### config.mk
export PLATFORM = ihp-sg13g2
export DESIGN_NAME = if_id_skid_pipe
export DESIGN_NICKNAME = d
export VERILOG_FILES = /design/src/rtl/if_id_skid_pipe.sv
export SDC_FILE = /design/constraint.sdc
export NUM_CORES = 1
export LEC_CHECK = 0
export BUFFER_PORTS_ARGS = -buffer_cell sg13g2_buf_2
export CORE_MARGIN = 18
export CORE_UTILIZATION = 45
export CTS_BUF_LIST = sg13g2_buf_2 sg13g2_buf_4 sg13g2_buf_8
export DETAILED_ROUTE_END_ITERATION = 6
export HOLD_SLACK_MARGIN = 0.1
export PLACE_DENSITY_LB_ADDON = 0.15
export SLEW_MARGIN = 20
export SYNTH_ARGS = -nofsm -noshare
export SYNTH_HDL_FRONTEND = slang
export SYNTH_SLANG_ARGS = --single-unit
### constraint.sdc
create_clock -name clk -period 2.6 [get_ports clk]
set_input_delay 0.39 -clock clk [delete_from_list [all_inputs] [get_ports clk]]
set_output_delay 0.39 -clock clk [all_outputs]
set_load 0.01 [all_outputs]
### src/rtl/if_id_skid_pipe.sv
// IF/ID stage: carries {pc, instr} from fetch to decode through a 2-entry skid buffer, flush inserts a NOP bubble.
// Latency 1 cycle from accept to out_*; in_ready is registered and drops only when both entries are held.
// Backpressure: a stalled out_ready holds the head stable while the skid entry absorbs the word already in flight.
module if_id_skid_pipe #(
    parameter int              XLEN      = 32,
    parameter logic [XLEN-1:0] NOP_INSTR = 32'h00000013,
    parameter logic [XLEN-1:0] RESET_PC  = 32'h00000000
) (
    input  logic            clk,
    input  logic            rst,
    input  logic            flush,
    input  logic            in_valid,
    output logic            in_ready,
    input  logic [XLEN-1:0] in_pc,
    input  logic [XLEN-1:0] in_instr,
    output logic            out_valid,
    input  logic            out_ready,
    output logic [XLEN-1:0] out_pc,
    output logic [XLEN-1:0] out_instr,
    output logic [1:0]      occupancy
);

    typedef enum logic [1:0] {
        ST_EMPTY = 2'd0,
        ST_ONE   = 2'd1,
        ST_FULL  = 2'd2
    } state_t;

    state_t          r_state;
    logic            r_out_valid;
    logic            r_in_ready;
    logic [1:0]      r_occ;
    logic [XLEN-1:0] r_main_pc;
    logic [XLEN-1:0] r_main_instr;
    logic [XLEN-1:0] r_skid_pc;
    logic [XLEN-1:0] r_skid_instr;

    state_t          w_state_nxt;
    logic [XLEN-1:0] w_main_pc_nxt;
    logic [XLEN-1:0] w_main_instr_nxt;
    logic [XLEN-1:0] w_skid_pc_nxt;
    logic [XLEN-1:0] w_skid_instr_nxt;
    logic            w_acc_in;
    logic            w_acc_out;

    assign w_acc_in  = in_valid & r_in_ready;
    assign w_acc_out = r_out_valid & out_ready;

    always_comb begin
        w_state_nxt      = r_state;
        w_main_pc_nxt    = r_main_pc;
        w_main_instr_nxt = r_main_instr;
        w_skid_pc_nxt    = r_skid_pc;
        w_skid_instr_nxt = r_skid_instr;
        if (flush) begin
            w_state_nxt      = ST_EMPTY;
            w_main_pc_nxt    = RESET_PC;
            w_main_instr_nxt = NOP_INSTR;
        end else begin
            case (r_state)
                ST_EMPTY: begin
                    if (w_acc_in) begin
                        w_state_nxt      = ST_ONE;
                        w_main_pc_nxt    = in_pc;
                        w_main_instr_nxt = in_instr;
                    end
                end
                ST_ONE: begin
                    if (w_acc_in && w_acc_out) begin
                        w_main_pc_nxt    = in_pc;
                        w_main_instr_nxt = in_instr;
                    end else if (w_acc_in) begin
                        w_state_nxt      = ST_FULL;
                        w_skid_pc_nxt    = in_pc;
                        w_skid_instr_nxt = in_instr;
                    end else if (w_acc_out) begin
                        // pc of the drained entry stays visible; only instr becomes the bubble
                        w_state_nxt      = ST_EMPTY;
                        w_main_instr_nxt = NOP_INSTR;
                    end
                end
                ST_FULL: begin
                    if (w_acc_out) begin
                        w_state_nxt      = ST_ONE;
                        w_main_pc_nxt    = r_skid_pc;
                        w_main_instr_nxt = r_skid_instr;
                    end
                end
                default: begin
                    w_state_nxt      = ST_EMPTY;
                    w_main_pc_nxt    = RESET_PC;
                    w_main_instr_nxt = NOP_INSTR;
                end
            endcase
        end
    end

    always_ff @(posedge clk) begin
        if (rst) begin
            r_state      <= ST_EMPTY;
            r_out_valid  <= 1'b0;
            r_in_ready   <= 1'b1;
            r_occ        <= 2'd0;
            r_main_pc    <= RESET_PC;
            r_main_instr <= NOP_INSTR;
            r_skid_pc    <= '0;
            r_skid_instr <= '0;
        end else begin
            r_state      <= w_state_nxt;
            r_out_valid  <= (w_state_nxt != ST_EMPTY);
            r_in_ready   <= (w_state_nxt != ST_FULL);
            r_occ        <= (w_state_nxt == ST_FULL) ? 2'd2 :
                            (w_state_nxt == ST_ONE)  ? 2'd1 : 2'd0;
            r_main_pc    <= w_main_pc_nxt;
            r_main_instr <= w_main_instr_nxt;
            r_skid_pc    <= w_skid_pc_nxt;
            r_skid_instr <= w_skid_instr_nxt;
        end
    end

    assign in_ready  = r_in_ready;
    assign out_valid = r_out_valid;
    assign out_pc    = r_main_pc;
    assign out_instr = r_main_instr;
    assign occupancy = r_occ;

endmodule
Word level (Yosys, flattened, before mapping)
Cells that the tools add are included.

operators by class
  mux-type cells = 19
  bitwise gates (word level) = 4
  equality and inequality tests = 10
  reductions and logical operators = 8

operator list
  operator                                       count
  2-to-1 mux 32 bit                              8
  case mux 32 bit (3 select lines)               2
  2-to-1 mux 2 bit                               7
  inequality test 2 bit, second input constant   4
  AND reduction 4 bit                            2
  inequality test 3 bit, second input constant   2
  case mux 2 bit (3 select lines)                1
  == test 2 x 1 -> 1 bit, second input constant  2
  == test 2 bit, second input constant           2
  OR reduction 2 bit                             2
  AND reduction 3 bit                            1
  AND 1 bit                                      2
  logical NOT 2 bit                              1
  inverter 1 bit                                 2
  nonzero test 2 bit                             1
  logical AND 1 bit                              1
  2-to-1 mux 1 bit                               1

storage, ports and cells
  input bits = 69
  flip-flop bits (word level) = 134
  logic and storage cells = 50
  output and inout port bits = 68

Longest topological paths before layout
Gate-level depths: netlist (run 1).

  word-level depth = 9
  depth in mapped cells = 8

Worst setup path after synthesis (run 1)
OpenSTA, ideal clock, no wires.

  path kind = input-to-reg
  from = in out_ready
  to = reg r_main_instr[10], in the netlist out_instr[10]
  setup time = 0.138 ns
  cell stages on the path = 6
  buffers on the path = 2
  data arrival time = 1.014 ns
  required time = 2.462 ns
  setup slack = 1.448 ns
  cell sequence = nand4_1 -> a21oi_2 -> buf_8 -> buf_2 -> a22oi_1 -> a221oi_1

on the way
  longest elaborated chain between the ends = 4
  elaborated cells between the ends (all ways) = 8
  classes of those cells = 3 x eq/ne; 2 x mux; 1 x bitwise; 2 x reduce/logical

RTL lines
  item                                                                               RTL line  source
  start: declaration                                                                 17        input logic out_ready,
  AND 1 bit (*)                                                                      47        assign w_acc_out = r_out_valid & out_ready;
  logical AND 1 bit                                                                  69        if (w_acc_in && w_acc_out) begin
  inequality test 3 bit (no line) or 2-to-1 mux 32 bit (tied branches)               --
  AND reduction 4 bit (no line) or case mux 32 bit (3 select lines) (tied branches)  --
  end signal: assignment                                                             115       r_main_instr <= w_main_instr_nxt;
  end: declaration                                                                   34        logic [XLEN-1:0] r_main_instr;

Mark *: on every way between the ends. The rest lies on a longest branch, timed or not.
A chain may end at the register's enable or synchronous reset.

Worst setup path after layout (run 1)
  from = reg r_state[1]
  to = reg r_main_pc[7], in the netlist out_pc[7]

on the way
  longest elaborated chain between the ends = 3
  elaborated cells between the ends (all ways) = 8
  classes of those cells = 5 x eq/ne; 1 x mux; 2 x reduce/logical

RTL lines
  item                                                  RTL line  source
  start: declaration                                    29        state_t r_state;
  start signal: assignment                              109       r_state <= w_state_nxt;
  == test 2 x 1 -> 1 bit, or another cell as far along  60        case (r_state)
  inequality test 2 bit (no line)                       --
  AND reduction 3 bit (no line)                         --
  end signal: assignment                                114       r_main_pc <= w_main_pc_nxt;
  end: declaration                                      33        logic [XLEN-1:0] r_main_pc;

Several ways; a longest one is shown, not always the timed one.

==> results of run 1 <==
[power by group through the flow]
stage	clock [mW]	combinational (mW)	sequential, mW
after floorplan	0	0.199	2.89
after global placement	0	0.312	2.89
after detailed placement	0	0.314	2.89
after CTS	2.08	0.316	2.87
after global routing	2.18	0.355	2.87
final	2.06	0.316	2.87
[path summary, 6_finish.rpt]
kind | slack (ps) | end | depth (start not counted)
setup / recovery | 950 | out_pc[7]$_SDFFE_PP0P_ | 7
hold reg to reg | 290 | out_pc[3]$_SDFFE_PP0P_ | 2
setup reg to reg | 950 | out_pc[7]$_SDFFE_PP0P_ | 7
hold / removal | 260 | r_skid_instr[13]$_SDFFE_PP0P_ | 3
[Yosys cell counts]
master,count,area (um^2)
nand2_1,197,1430
dfrbpq_1,133,6520
o21ai_1,95,862
a21oi_1,70,635
nand4_1,33,359
a22oi_1,32,347
nand2b_1,32,290
buf_1,31,225
inv_1,31,169
a221oi_1,29,421
buf_2,25,227
nor2_1,14,102
buf_8,11,259
buf_4,5,72.6
buf_16,3,136
a21o_1,2,25.4
and2_1,2,18.1
nand2b_2,2,29.0
nand3_1,2,18.1
or2_1,2,18.1
a21oi_2,1,14.5
and3_1,1,12.7
nand2_2,1,10.9
nand3b_1,1,12.7
nor2_2,1,10.9
nor2b_2,1,12.7
nor4_2,1,21.8
or4_1,1,14.5
tiehi,1,7.26
xnor2_1,1,14.5
[flip-flops by register name, summed over array words and instances (netlist names)]
| register | cells |
|---|---|
| r_skid_pc | 32 |
| out_instr | 32 |
| r_state | 2 |
| out_pc | 32 |
| in_ready | 1 |
| r_skid_instr | 32 |
| out_valid | 1 |
| occupancy | 1 |
[through the flow]
| step | power [mW] | utilization | cells | setup slack, ps | instance area [um^2] |
|---|---|---|---|---|---|
| after floorplan | 3.09 | - | 893 | 1450 | 13300 |
| after global routing | 5.40 | 0.578 | 1105 | 768 | 15500 |
| after global placement | 3.20 | 0.534 | 1051 | 897 | 14300 |
| after detailed placement | 3.20 | 0.534 | 1051 | 869 | 14300 |
| after CTS | 5.26 | 0.578 | 1105 | 895 | 15500 |
| final | 5.24 | 0.578 | 1105 | 950 | 15500 |
[layout make-up]
type / instances / area (um^2)
multi-input cells: 521 / 4680
flip-flops and latches: 133 / 6520
inverters: 31 / 169
clock buffers: 49 / 1160
clock inverters: 5 / 27.2
tie cells: 133 / 965
fillers: 1545 / 11300
repair buffers: 233 / 1950
[routing by layer]
metal | routed length, um | GRT usage | vias up | share of wire
Metal1 | - | - | 3278 | -
Metal3 | 11900 | 0.141 | 60 | 0.46
Metal4 | 357 | 0.00164 | 0 | 0.014
Metal2 | 13800 | 0.207 | 2657 | 0.53
Metal5 | 0 | 0 | - | 0
[critical path, delay by kind of cell, from the launching register on]
family	cells	cell delay, ps
flops	1	250
buf+inv	3	590
compound gates	2	320
simple gates	2	350
[logic make-up (layout without fill, tap and decap cells)]
| logic type | after synthesis | after routing | share of synthesized area |
|---|---|---|---|
| AOI/OAI and AO/OA | 229 | 229 | 0.188 |
| xor gates and xnor gates | 1 | 1 | 0.00118 |
| buffers and inverters | 106 | 318 | 0.0886 |
| DFF | 133 | 133 | 0.530 |
| other | 1 | 133 | 0.000590 |
| and+or+nand+nor | 291 | 291 | 0.192 |
==> flow_results.org, run 1 <==
** Global route
- GRT Util Overall :: 0.0857
- Initial antenna violation count :: 0
- Global-route wire length before repair :: 40200 um
- Vias in the first global route :: 6245
- Total congestion overflow after global routing :: 0
- Pin count of the biggest net entering global routing :: 17

** Worst hold path
- The startpoint identified for the worst hold timing path is in_instr[13].
- The path class of the tightest hold or removal check is input port to register.

** Floorplan
- The core region is 26800 um^2.
- Vert. Die Dim :: 201 um
- Effective utilization at floorplan :: 0.459
- The die is 201 um wide.
- Top-level port count :: 137
- The flow inserted 0 tap cells.
- The die covers 40500 um^2.
- Row generation in the floorplan step produced 43 rows.

** Layout
- In the layout the commonest cells are 197 x nand2_1, 139 x buf_2, 133 x dfrbpq_1, 133 x tiehi, 95 x o21ai_1.
- Of the cells placed in the final design, the portion with a size suffix greater than 1 is 0.177.
- From synthesis to final layout, the design area changed by 25.8%.
- Most common cell after layout, fill and taps aside :: nand2_1
- 0 antenna diodes ended up in the layout.
- Final #Nets :: 1171

** Power
- Peak ir drop on the vdd network :: 4.55 mV
- In this run the static leakage power is 770 nW.
- Power spread over the standard cell area amounts to 339 nW/um^2.
- Internal power component :: 4.34 mW
- Seq pwr share :: 0.547
- Combinational share of power :: 0.060
- Of the total power, the share spent switching nets is 0.173.
- Net switching power figure :: 904 uW
- Clock network fraction of total power :: 0.393

** Worst setup path
- Start point of the critical path :: r_state[1]$_SDFF_PP0_
- CP Cell Sequence :: buf_2 -> nand2b_2 -> a21o_1 -> and2_1 -> buf_1 -> buf_1 -> o21ai_1
- Cell repeated most along the worst path :: buf_1
- Startpoint-to-endpoint class of the critical path :: register to register
- Startpoint of the worst register-to-register path :: r_state[1]$_SDFF_PP0_
- STA classifies the critical path startpoint as a register.
- For the worst setup path, the data required time is 2770 ps.
- The largest individual stage delay along the critical path comes from the cell dfrbpq_1.
- In this run the worst path has a maximum fanout of 8.
- Data arrives at the worst endpoint at 1820 ps.
- On the worst path, the slowest cell contributes a delay of 250 ps.
- Crit end category :: register

** Routing
- The pre-antenna-repair detailed-routing pass consisted of 4 iterations.
- In this run, the number of DRC markers left after iteration 0 of detailed routing was 340.
- Per-cell via count in the routed design :: 5.43
- For this block, the via count after detailed routing is 5995.
- Total routed wirelength :: 26000 um
- Dividing the detail-routed wire length by the instance count gives 23.6 um.
- Drt drc :: 0
- Once detail routing completed, the nets flagged for antenna violations numbered 0.

** Synthesis
- Counting flops and latches in the post-synthesis netlist gives 133.
- Synthesis produced a netlist whose cell count is 761.
- YS warnings :: 1
- Sequential element share of the synthesized area :: 0.530
- The synthesized netlist contains 30 unique library cells.
- Averaged over all synthesized cells, the footprint is 16.2 um^2.
- Summing every instance area after synthesis gives 12300 um^2.

** STA
- In this run the tightest slew margin relative to its limit is 0.836.
- The max-fanout violation count came to 1.
- Setup repair after global routing left no endpoint under its margin.
- Highest achievable clock rate :: 606 MHz
- At the pin with the least slew margin, the transition time is 411 ps.
- On the final layout, the worst hold slack is 264 ps.
- After routing, the total negative slack on setup checks comes to 0 ps.
- Of the available clock period, the critical path in the final layout requires 0.635.
- Setup violators final :: 0
- Period minus WS final :: 1650 ps
- Hold violation total from the final report :: 0
- Across the routed clock network, the largest skew measured is 8.47 ps.
- The final max-slew violation count was 0.

** CTS
- Buffers inserted during clock tree synthesis total 49.
- Clock latency at the later pin of the worst-skew pair :: 310 ps
- Clock tree from TritonCTS :: done
- For this design, the sink count on the clock tree is 133.
- CTS clk-pin slew, worst paths :: 30 ps
- Number of resized instances in the post-cts repair step :: 0
- In this run the post-CTS setup repair buffer count came out at 0.
- Post-cts hold buffer count :: 0
- Max H-tree Level :: 5
- The tree is rooted in a buf_8.
- Maximum clock insertion buffer count :: 3

** Run status
- The checks that failed: fanout limit.
- The run finished, with violations left.

** Placement
- HPWL Detailed :: 20400 um
- PortBufs :: 136
- At the end of routability-driven placement, the weighted congestion stood at 0.507.

** Job
- Number of max-capacitance violations reported :: 0
Note: power is estimated with default switching activity, not from simulation.
==> inputs of run 2 (changes only) <==
clock period = 1.5 ns   (was 2.6 ns; I/O delays follow)
==> flow_results.org, run 2 (synthesis results as in run 1) <==
** Run status
- Violated checks :: fanout limit (unchanged)
- Result of the run: complete, but fails checks (unchanged).

** Floorplan
- Effective utilization at floorplan :: 0.459 (unchanged)
- Top-level port count :: 137 (unchanged)
- Vert. Die Dim :: 201 um (unchanged)
- The die area came to 40500 um^2 (unchanged).
- The core footprint was 26800 um^2 (unchanged).
- Die Width :: 201 um (unchanged)
- # rows :: 43 (unchanged)
- Tap cells :: 0 (unchanged)

** CTS
- The total CTS buffers is 49 (unchanged).
- The clock-pin slew reported for the worst setup and hold paths after clock tree synthesis was 20 ps (was 30 ps).
- Clock tree from TritonCTS :: done (unchanged)
- The number of post-CTS setup repair buffers came to 0 (unchanged).
- The CTS H-tree depth was 5 (unchanged).
- The number of sinks on the clock net was 133 (unchanged).
- The clock latency reported for the late side of the worst-skew pair came to 310 ps (about the same).
- The buffer levels on the longest clock path came to 3 (unchanged).
- Root buffer selected by CTS :: buf_8 (unchanged)

** Global route
- The number of global-route vias before repair was 6536 (was 6245).
- The global route total overflow is 0 (unchanged).
- GRT Util Overall :: 0.0889 (was 0.0857)
- The number of antenna violations at the first check in global routing is 0 (unchanged).
- The global-route wire length before repair is 41800 um (was 40200 um).
- The largest net degree at the start of global routing came to 17 (unchanged).

** Worst hold path
- Hold Path Cell Cnt :: 2 (was 3)
- The worst min-delay path startpoint is rst (was in_instr[13]).
- The path class of the lowest-slack min-delay path is input port to register (unchanged).
- Hold worst-path end :: r_skid_pc[25]$_SDFFE_PP0P_ (was r_skid_instr[13]$_SDFFE_PP0P_)

** Worst setup path
- FF-to-FF path depth :: 6 (was 7)
- Critical R2R Capture :: out_pc[6]$_SDFFE_PP0P_ (was out_pc[7]$_SDFFE_PP0P_)
- Startpoint of the worst register-to-register path :: r_state[1]$_SDFF_PP0_ (unchanged)
- The setup slack of the most critical reg-to-reg path is 170 ps (was 950 ps).
- CP Cell Sequence: nand2b_2 -> a21o_1 -> buf_1 -> buf_1 -> nand4_1 -> o21ai_1 (was buf_2 -> nand2b_2 -> a21o_1 -> and2_1 -> buf_1 -> buf_1 -> o21ai_1).
- The data arrival time of the worst path came to 1490 ps (was 1820 ps).
- The kind of end point of the critical path was a register (unchanged).
- Slowest stage cell on the critical path :: dfrbpq_1 (unchanged)
- Required @ worst endpoint :: 1670 ps (was 2770 ps)
- The kind of launch point of the worst setup path is a register (unchanged).
- The dominant delay contributor by cell family on the critical path was buffers and inverters (unchanged).
- Largest fanout on the critical path :: 8 (unchanged)
- Buffers & Inverters on Critical Path :: 2 (was 3)
- The kind of critical path is register to register (unchanged).
- Cell repeated most along the worst path :: buf_1 (unchanged)
- Max incr delay on CP :: 260 ps (was 250 ps)

** STA
- Pins over their fanout limit :: 1 (unchanged)
- Post-Route Skew :: 6.78 ps (was 8.47 ps)
- Setup repair after global routing missed its margin :: false (unchanged)
- Setup violators final :: 0 (unchanged)
- The final count of hold timing violations came to 0 (unchanged).
- The ratio of final minimum period to clock period is 0.884 (was 0.635).
- Period minus WS final :: 1330 ps (was 1650 ps)
- Number of max-slew violations in the final report :: 0 (unchanged)
- The worst relative slew slack is 0.898 (was 0.836).
- The sum of negative setup slack is 0 ps (unchanged).
- Slew @ Worst Pin :: 256 ps (was 411 ps)
- Highest achievable clock rate :: 754 MHz (was 606 MHz)

** Layout
- Top library cells by usage in the layout, fill and taps aside :: 197 x nand2_1, 146 x buf_2, 133 x dfrbpq_1, 133 x tiehi, 95 x o21ai_1 (was 197 x nand2_1, 139 x buf_2, 133 x dfrbpq_1, 133 x tiehi, 95 x o21ai_1)
- Most common cell after layout, fill and taps aside :: nand2_1 (unchanged)
- The final net count was 1234 (was 1171).
- Share of post-route cells with drive strength above 1 :: 0.179 (was 0.177)
- The area added between synthesis and finish came to 34.3% (was 25.8%).
- The diode insertion count for antenna repair came to 0 (unchanged).

** Power
- LEAKAGE :: 743 nW (was 770 nW)
- The maximum VDD drop came to 21.5 mV (was 4.55 mV).
- Total design power :: 9.19 mW (was 5.24 mW)
- Clock network fraction of total power :: 0.389 (was 0.393)
- The power density over the cells was 556 nW/um^2 (was 339 nW/um^2).
- The sequential group share of total power is 0.541 (was 0.547).
- The combinational group share of total power came to 0.071 (was 0.060).
- The proportion of total power due to net switching was 0.173 (about the same).
- Net switching power figure :: 1.59 mW (was 904 uW)
- The internal power was 7.60 mW (was 4.34 mW).

** Job
- Number of max-capacitance violations reported :: 0 (unchanged)

** Routing
- The mean number of vias per cell came to 5.40 (was 5.43).
- Count of nets left with antenna violations after detail routing :: 0 (unchanged)
- Initial drt markers :: 318 (was 340)
- The routed length per instance was 22.9 um (was 23.6 um).
- Number of search-and-repair iterations in the first detailed-routing pass :: 4 (unchanged)
- The post-detailed-routing wire length was 26800 um (was 26000 um).
- Drt drc :: 0 (unchanged)
- Number of vias in the routed layout :: 6305 (was 5995)

** Placement
- PortBufs :: 136 (unchanged)
- The post-detailed-placement half-perimeter wirelength came to 20500 um (was 20400 um).
- Routability cong. :: 0.507 (about the same)
run 2: cell type report:
class	instances	area, um^2
clock buffer	49	1160
fill	1402	10200
multi-input combinational	521	4680
inverter	31	169
sequential	133	6520
clock inverter	5	27.2
timing repair buffer	296	3000
tie	133	965
run 2: stage by stage:
stage | setup slack (ps) | instances | hold slack, ps | cell area, um^2 | util
final | 173 | 1168 | 116 | 16500 | 0.617
after global routing | 26.9 | 1168 | 101 | 16500 | 0.617
after global placement | 204 | 1059 | 282 | 14400 | 0.539
after detailed placement | 162 | 1059 | 286 | 14400 | 0.539
after floorplan | 484 | 893 | 278 | 13300 | -
after CTS | 172 | 1162 | 100 | 16400 | 0.613
run 2: worst reg2reg max path, stage by stage, from the launching register on:
cell      delay (ps)
dfrbpq_1         260
nand2b_2         160
a21o_1           180
buf_1            180
buf_1            210
nand4_1          130
o21ai_1           70
run 2: worst max-delay path by stage:
stage / to / cells past startpoint / start / slack, ps
6_report: out_pc[6]$_SDFFE_PP0P_ / 6 / r_state[1]$_SDFF_PP0_ / 170
5_1_grt: out_pc[26]$_SDFFE_PP0P_ / 7 / r_state[1]$_SDFF_PP0_ / 30
4_1_cts: out_pc[6]$_SDFFE_PP0P_ / 6 / r_state[1]$_SDFF_PP0_ / 170
3_5_place_dp: out_pc[6]$_SDFFE_PP0P_ / 7 / out_ready / 160
3_3_place_gp: out_pc[7]$_SDFFE_PP0P_ / 7 / out_ready / 200
2_1_floorplan: out_pc[17]$_SDFFE_PP0P_ / 8 / r_state[1]$_SDFF_PP0_ / 480
run 2: repair_timing:
action,4_1_cts,5_1_grt
hold endpoints to repair,49,6
hold buffers,49,6
resized for setup,0,0
run 2: power by group through the flow:
stage	sequential, mW	clock [mW]	combinational (mW)
global route	4.98	3.79	0.727
CTS	4.97	3.62	0.641
global placement	5.00	0	0.559
finish	4.97	3.57	0.649
detailed placement	5.01	0	0.559
floorplan	5.01	0	0.345
run 2: per-layer routing:
metal   track usage  wire length, um  part of all wire  up-vias
Metal5            0                0                 0        -
Metal2        0.218            14200              0.53     2813
Metal3        0.145            12000              0.45       88
Metal1            -                -                 -     3404
Metal4            0              554             0.021        0
==> inputs of run 3 (changes only) <==
CORE_ASPECT_RATIO = 1.1   (was unset)
MAX_ROUTING_LAYER = Metal4   (was unset)
==> flow_results.org, run 3 (synthesis results as in run 1) <==
** Floorplan
- The chip height came to 209 um (was 201 um).
- Tap cells :: 0 (unchanged)
- The number of primary I/O pins is 137 (unchanged).
- The effective utilization at floorplan came to 0.460 (was 0.459).
- The core footprint came to 26700 um^2 (was 26800 um^2).
- The die span in x came to 194 um (was 201 um).
- # rows :: 45 (was 43)
- The die area is 40500 um^2 (about the same).

** Layout
- Count of antenna diodes in the layout :: 0 (unchanged)
- The final net count came to 1236 (was 1234).
- Finished Layout Cells :: 1170 (was 1168)
- The most common cell after layout, fill and taps aside is nand2_1 (unchanged).
- The proportion of layout cells with a drive suffix above 1 was 0.177 (was 0.179).
- The utilization after layout came to 0.616 (was 0.617).
- The area added between synthesis and finish was 33.7% (was 34.3%).
- Top library cells by usage in the layout, fill and taps aside: 197 x nand2_1, 145 x buf_2, 133 x dfrbpq_1, 133 x tiehi, 101 x buf_1 (was 197 x nand2_1, 146 x buf_2, 133 x dfrbpq_1, 133 x tiehi, 95 x o21ai_1).

** Run status
- Violated checks :: fanout limit (unchanged)
- Result of the run: complete, but fails checks (unchanged).

** Worst setup path
- Cell repeated most along the worst path :: buf_1 (unchanged)
- Slowest stage cell on the critical path :: dfrbpq_1 (unchanged)
- Max incr delay on CP :: 270 ps (was 260 ps)
- Critical path data arrival time :: 1470 ps (was 1490 ps)
- Largest delay contributor family on the critical path :: simple AND/OR/NAND/NOR gates (was buffers and inverters)
- CP Cell Sequence: buf_1 -> nand3_1 -> and3_1 -> nor2_2 -> buf_1 -> a221oi_1 (was nand2b_2 -> a21o_1 -> buf_1 -> buf_1 -> nand4_1 -> o21ai_1).
- The kind of critical path is register to register (unchanged).
- Buffers & Inverters on Critical Path :: 2 (unchanged)
- FF-to-FF path depth :: 6 (unchanged)
- Startpoint Class :: register (unchanged)
- Crit end category :: register (unchanged)
- Largest fanout on the critical path :: 8 (unchanged)
- Crit. path cell count :: 6 (unchanged)
- Required @ worst endpoint :: 1660 ps (was 1670 ps)

** CTS
- CTS clk-pin slew, worst paths :: 30 ps (was 20 ps)
- Clock latency at the later pin of the worst-skew pair :: 310 ps (about the same)
- Max H-tree Level :: 5 (unchanged)
- Number of clock sinks :: 133 (unchanged)
- Number of resized instances in the post-cts repair step :: 0 (unchanged)
- The total CTS buffers is 49 (unchanged).
- The CTS tree was done (unchanged).
- Root buffer selected by CTS :: buf_8 (unchanged)
- The number of post-CTS setup repair buffers is 0 (unchanged).
- Maximum clock insertion buffer count :: 3 (unchanged)

** Routing
- The detailed-routed wire length on Metal3 is 11100 um (was 12000 um).
- Per-cell via count in the routed design :: 5.31 (was 5.40)
- Number of vias in the routed layout :: 6212 (was 6305)
- The Metal4 wire length came to 480 um (was 554 um).
- The number of detailed-routing iterations run before antenna repair was 4 (unchanged).
- The final antenna-violating net count is 0 (unchanged).
- Total routed wirelength :: 26200 um (was 26800 um)
- Metal2 layer wirelength in the final routing :: 14700 um (was 14200 um)
- The number of remaining DRC errors was 0 (unchanged).
- The number of design-rule violations left by the first detailed-router iteration was 305 (was 318).
- Average detailed-routed wire length per instance :: 22.4 um (was 22.9 um)

** Job
- Number of max-capacitance violations reported :: 0 (unchanged)

** Worst hold path
- Class of the worst hold path :: input port to register (unchanged)
- The instance count along the most critical hold path was 3 (was 2).

** Placement
- The count of port buffers added during placement is 136 (unchanged).
- The post-detailed-placement half-perimeter wirelength is 20400 um (was 20500 um).
- The cell count after placement is 1070 (was 1059).
- Routability cong. :: 0.672 (was 0.507)

** STA
- The worst relative slew slack is 0.884 (was 0.898).
- The ratio of final minimum period to clock period is 0.870 (was 0.884).
- The clock tree skew after final layout was 9.47 ps (was 6.78 ps).
- Setup repair after global routing missed its margin: false (unchanged).
- The final max-slew violation count came to 0 (unchanged).
- The final count of hold timing violations came to 0 (unchanged).
- The transition at the pin with the smallest max-transition slack was 292 ps (was 256 ps).
- The setup-violating endpoint count in the final report came to 0 (unchanged).
- Total negative slack for setup checks :: 0 ps (unchanged)
- Period minus WS final :: 1300 ps (was 1330 ps)
- The maximum achievable frequency is 766 MHz (was 754 MHz).
- Pins over their fanout limit :: 1 (unchanged)

** Global route
- GRT Util Overall :: 0.120 (was 0.0889)
- The number of antenna violations at the first check in global routing was 0 (unchanged).
- The number of global-route vias before repair is 6549 (was 6536).
- Total congestion overflow after global routing :: 0 (unchanged)
- The global-route wire length before repair was 41800 um (about the same).
- Pin count of the biggest net entering global routing :: 17 (unchanged)

** Power
- Total design power :: 9.15 mW (was 9.19 mW)
- The reported leakage power was 728 nW (was 743 nW).
- Peak ir drop on the vdd network :: 16.2 mV (was 21.5 mV)
- Power per Cell Area :: 557 nW/um^2 (was 556 nW/um^2)
run 3: cell types whose count changed in the layout (fill, tap and decap cells not counted), sizes merged:
cell         change
dlygate4sd3      -9
buf             +11
run 3: what timing repair did:
item,CTS,global route
endpoints found under the hold margin,43,3
endpoints found under the setup margin,0,0
hold buffers,43,3
run 3: final timing paths:
| path | start | end | slack, ps |
|---|---|---|---|
| min | in_pc[25] | r_skid_pc[25]$_SDFFE_PP0P_ | 110 |
| max reg2reg | r_state[0]$_SDFF_PP0_ | out_instr[29]$_SDFFE_PP0P_ | 200 |
| min reg2reg | out_pc[4]$_SDFFE_PP0P_ | out_pc[4]$_SDFFE_PP0P_ | 290 |
| max | r_state[0]$_SDFF_PP0_ | out_instr[29]$_SDFFE_PP0P_ | 200 |
run 3: area by class of cell:
cell class / count / area [um^2]
fill: 1473 / 10300
sequential: 133 / 6520
multi-input combinational: 521 / 4680
timing repair buffer: 298 / 2920
clock buffer: 49 / 1160
tie: 133 / 965
inverter: 31 / 169
clock inverter: 5 / 27.2
run 3: metrics by stage:
step           area [um^2]  hold WS [ps]  setup WS [ps]
6_report             16400           112            195
5_1_grt              16400           101           78.0
4_1_cts              16400           100            195
3_5_place_dp         14500           287            149
3_3_place_gp         14500           284            204
2_1_floorplan        13300           278            484
run 3: routing by layer:
metal	track usage	share of wire
Metal3	0.136	0.42
Metal5	-	0
Metal4	0.00170	0.018
Metal2	0.220	0.56
run 3: where the power goes:
part	switching (mW)	internal, mW
logic	0.365	0.279
clock network	1.14	2.39
registers	0.0424	4.93
run 3: tightest hold or removal path, cell delays in order:
cell and delay [ps]:
buf_2 70, nand2_1 40, a21oi_1 50
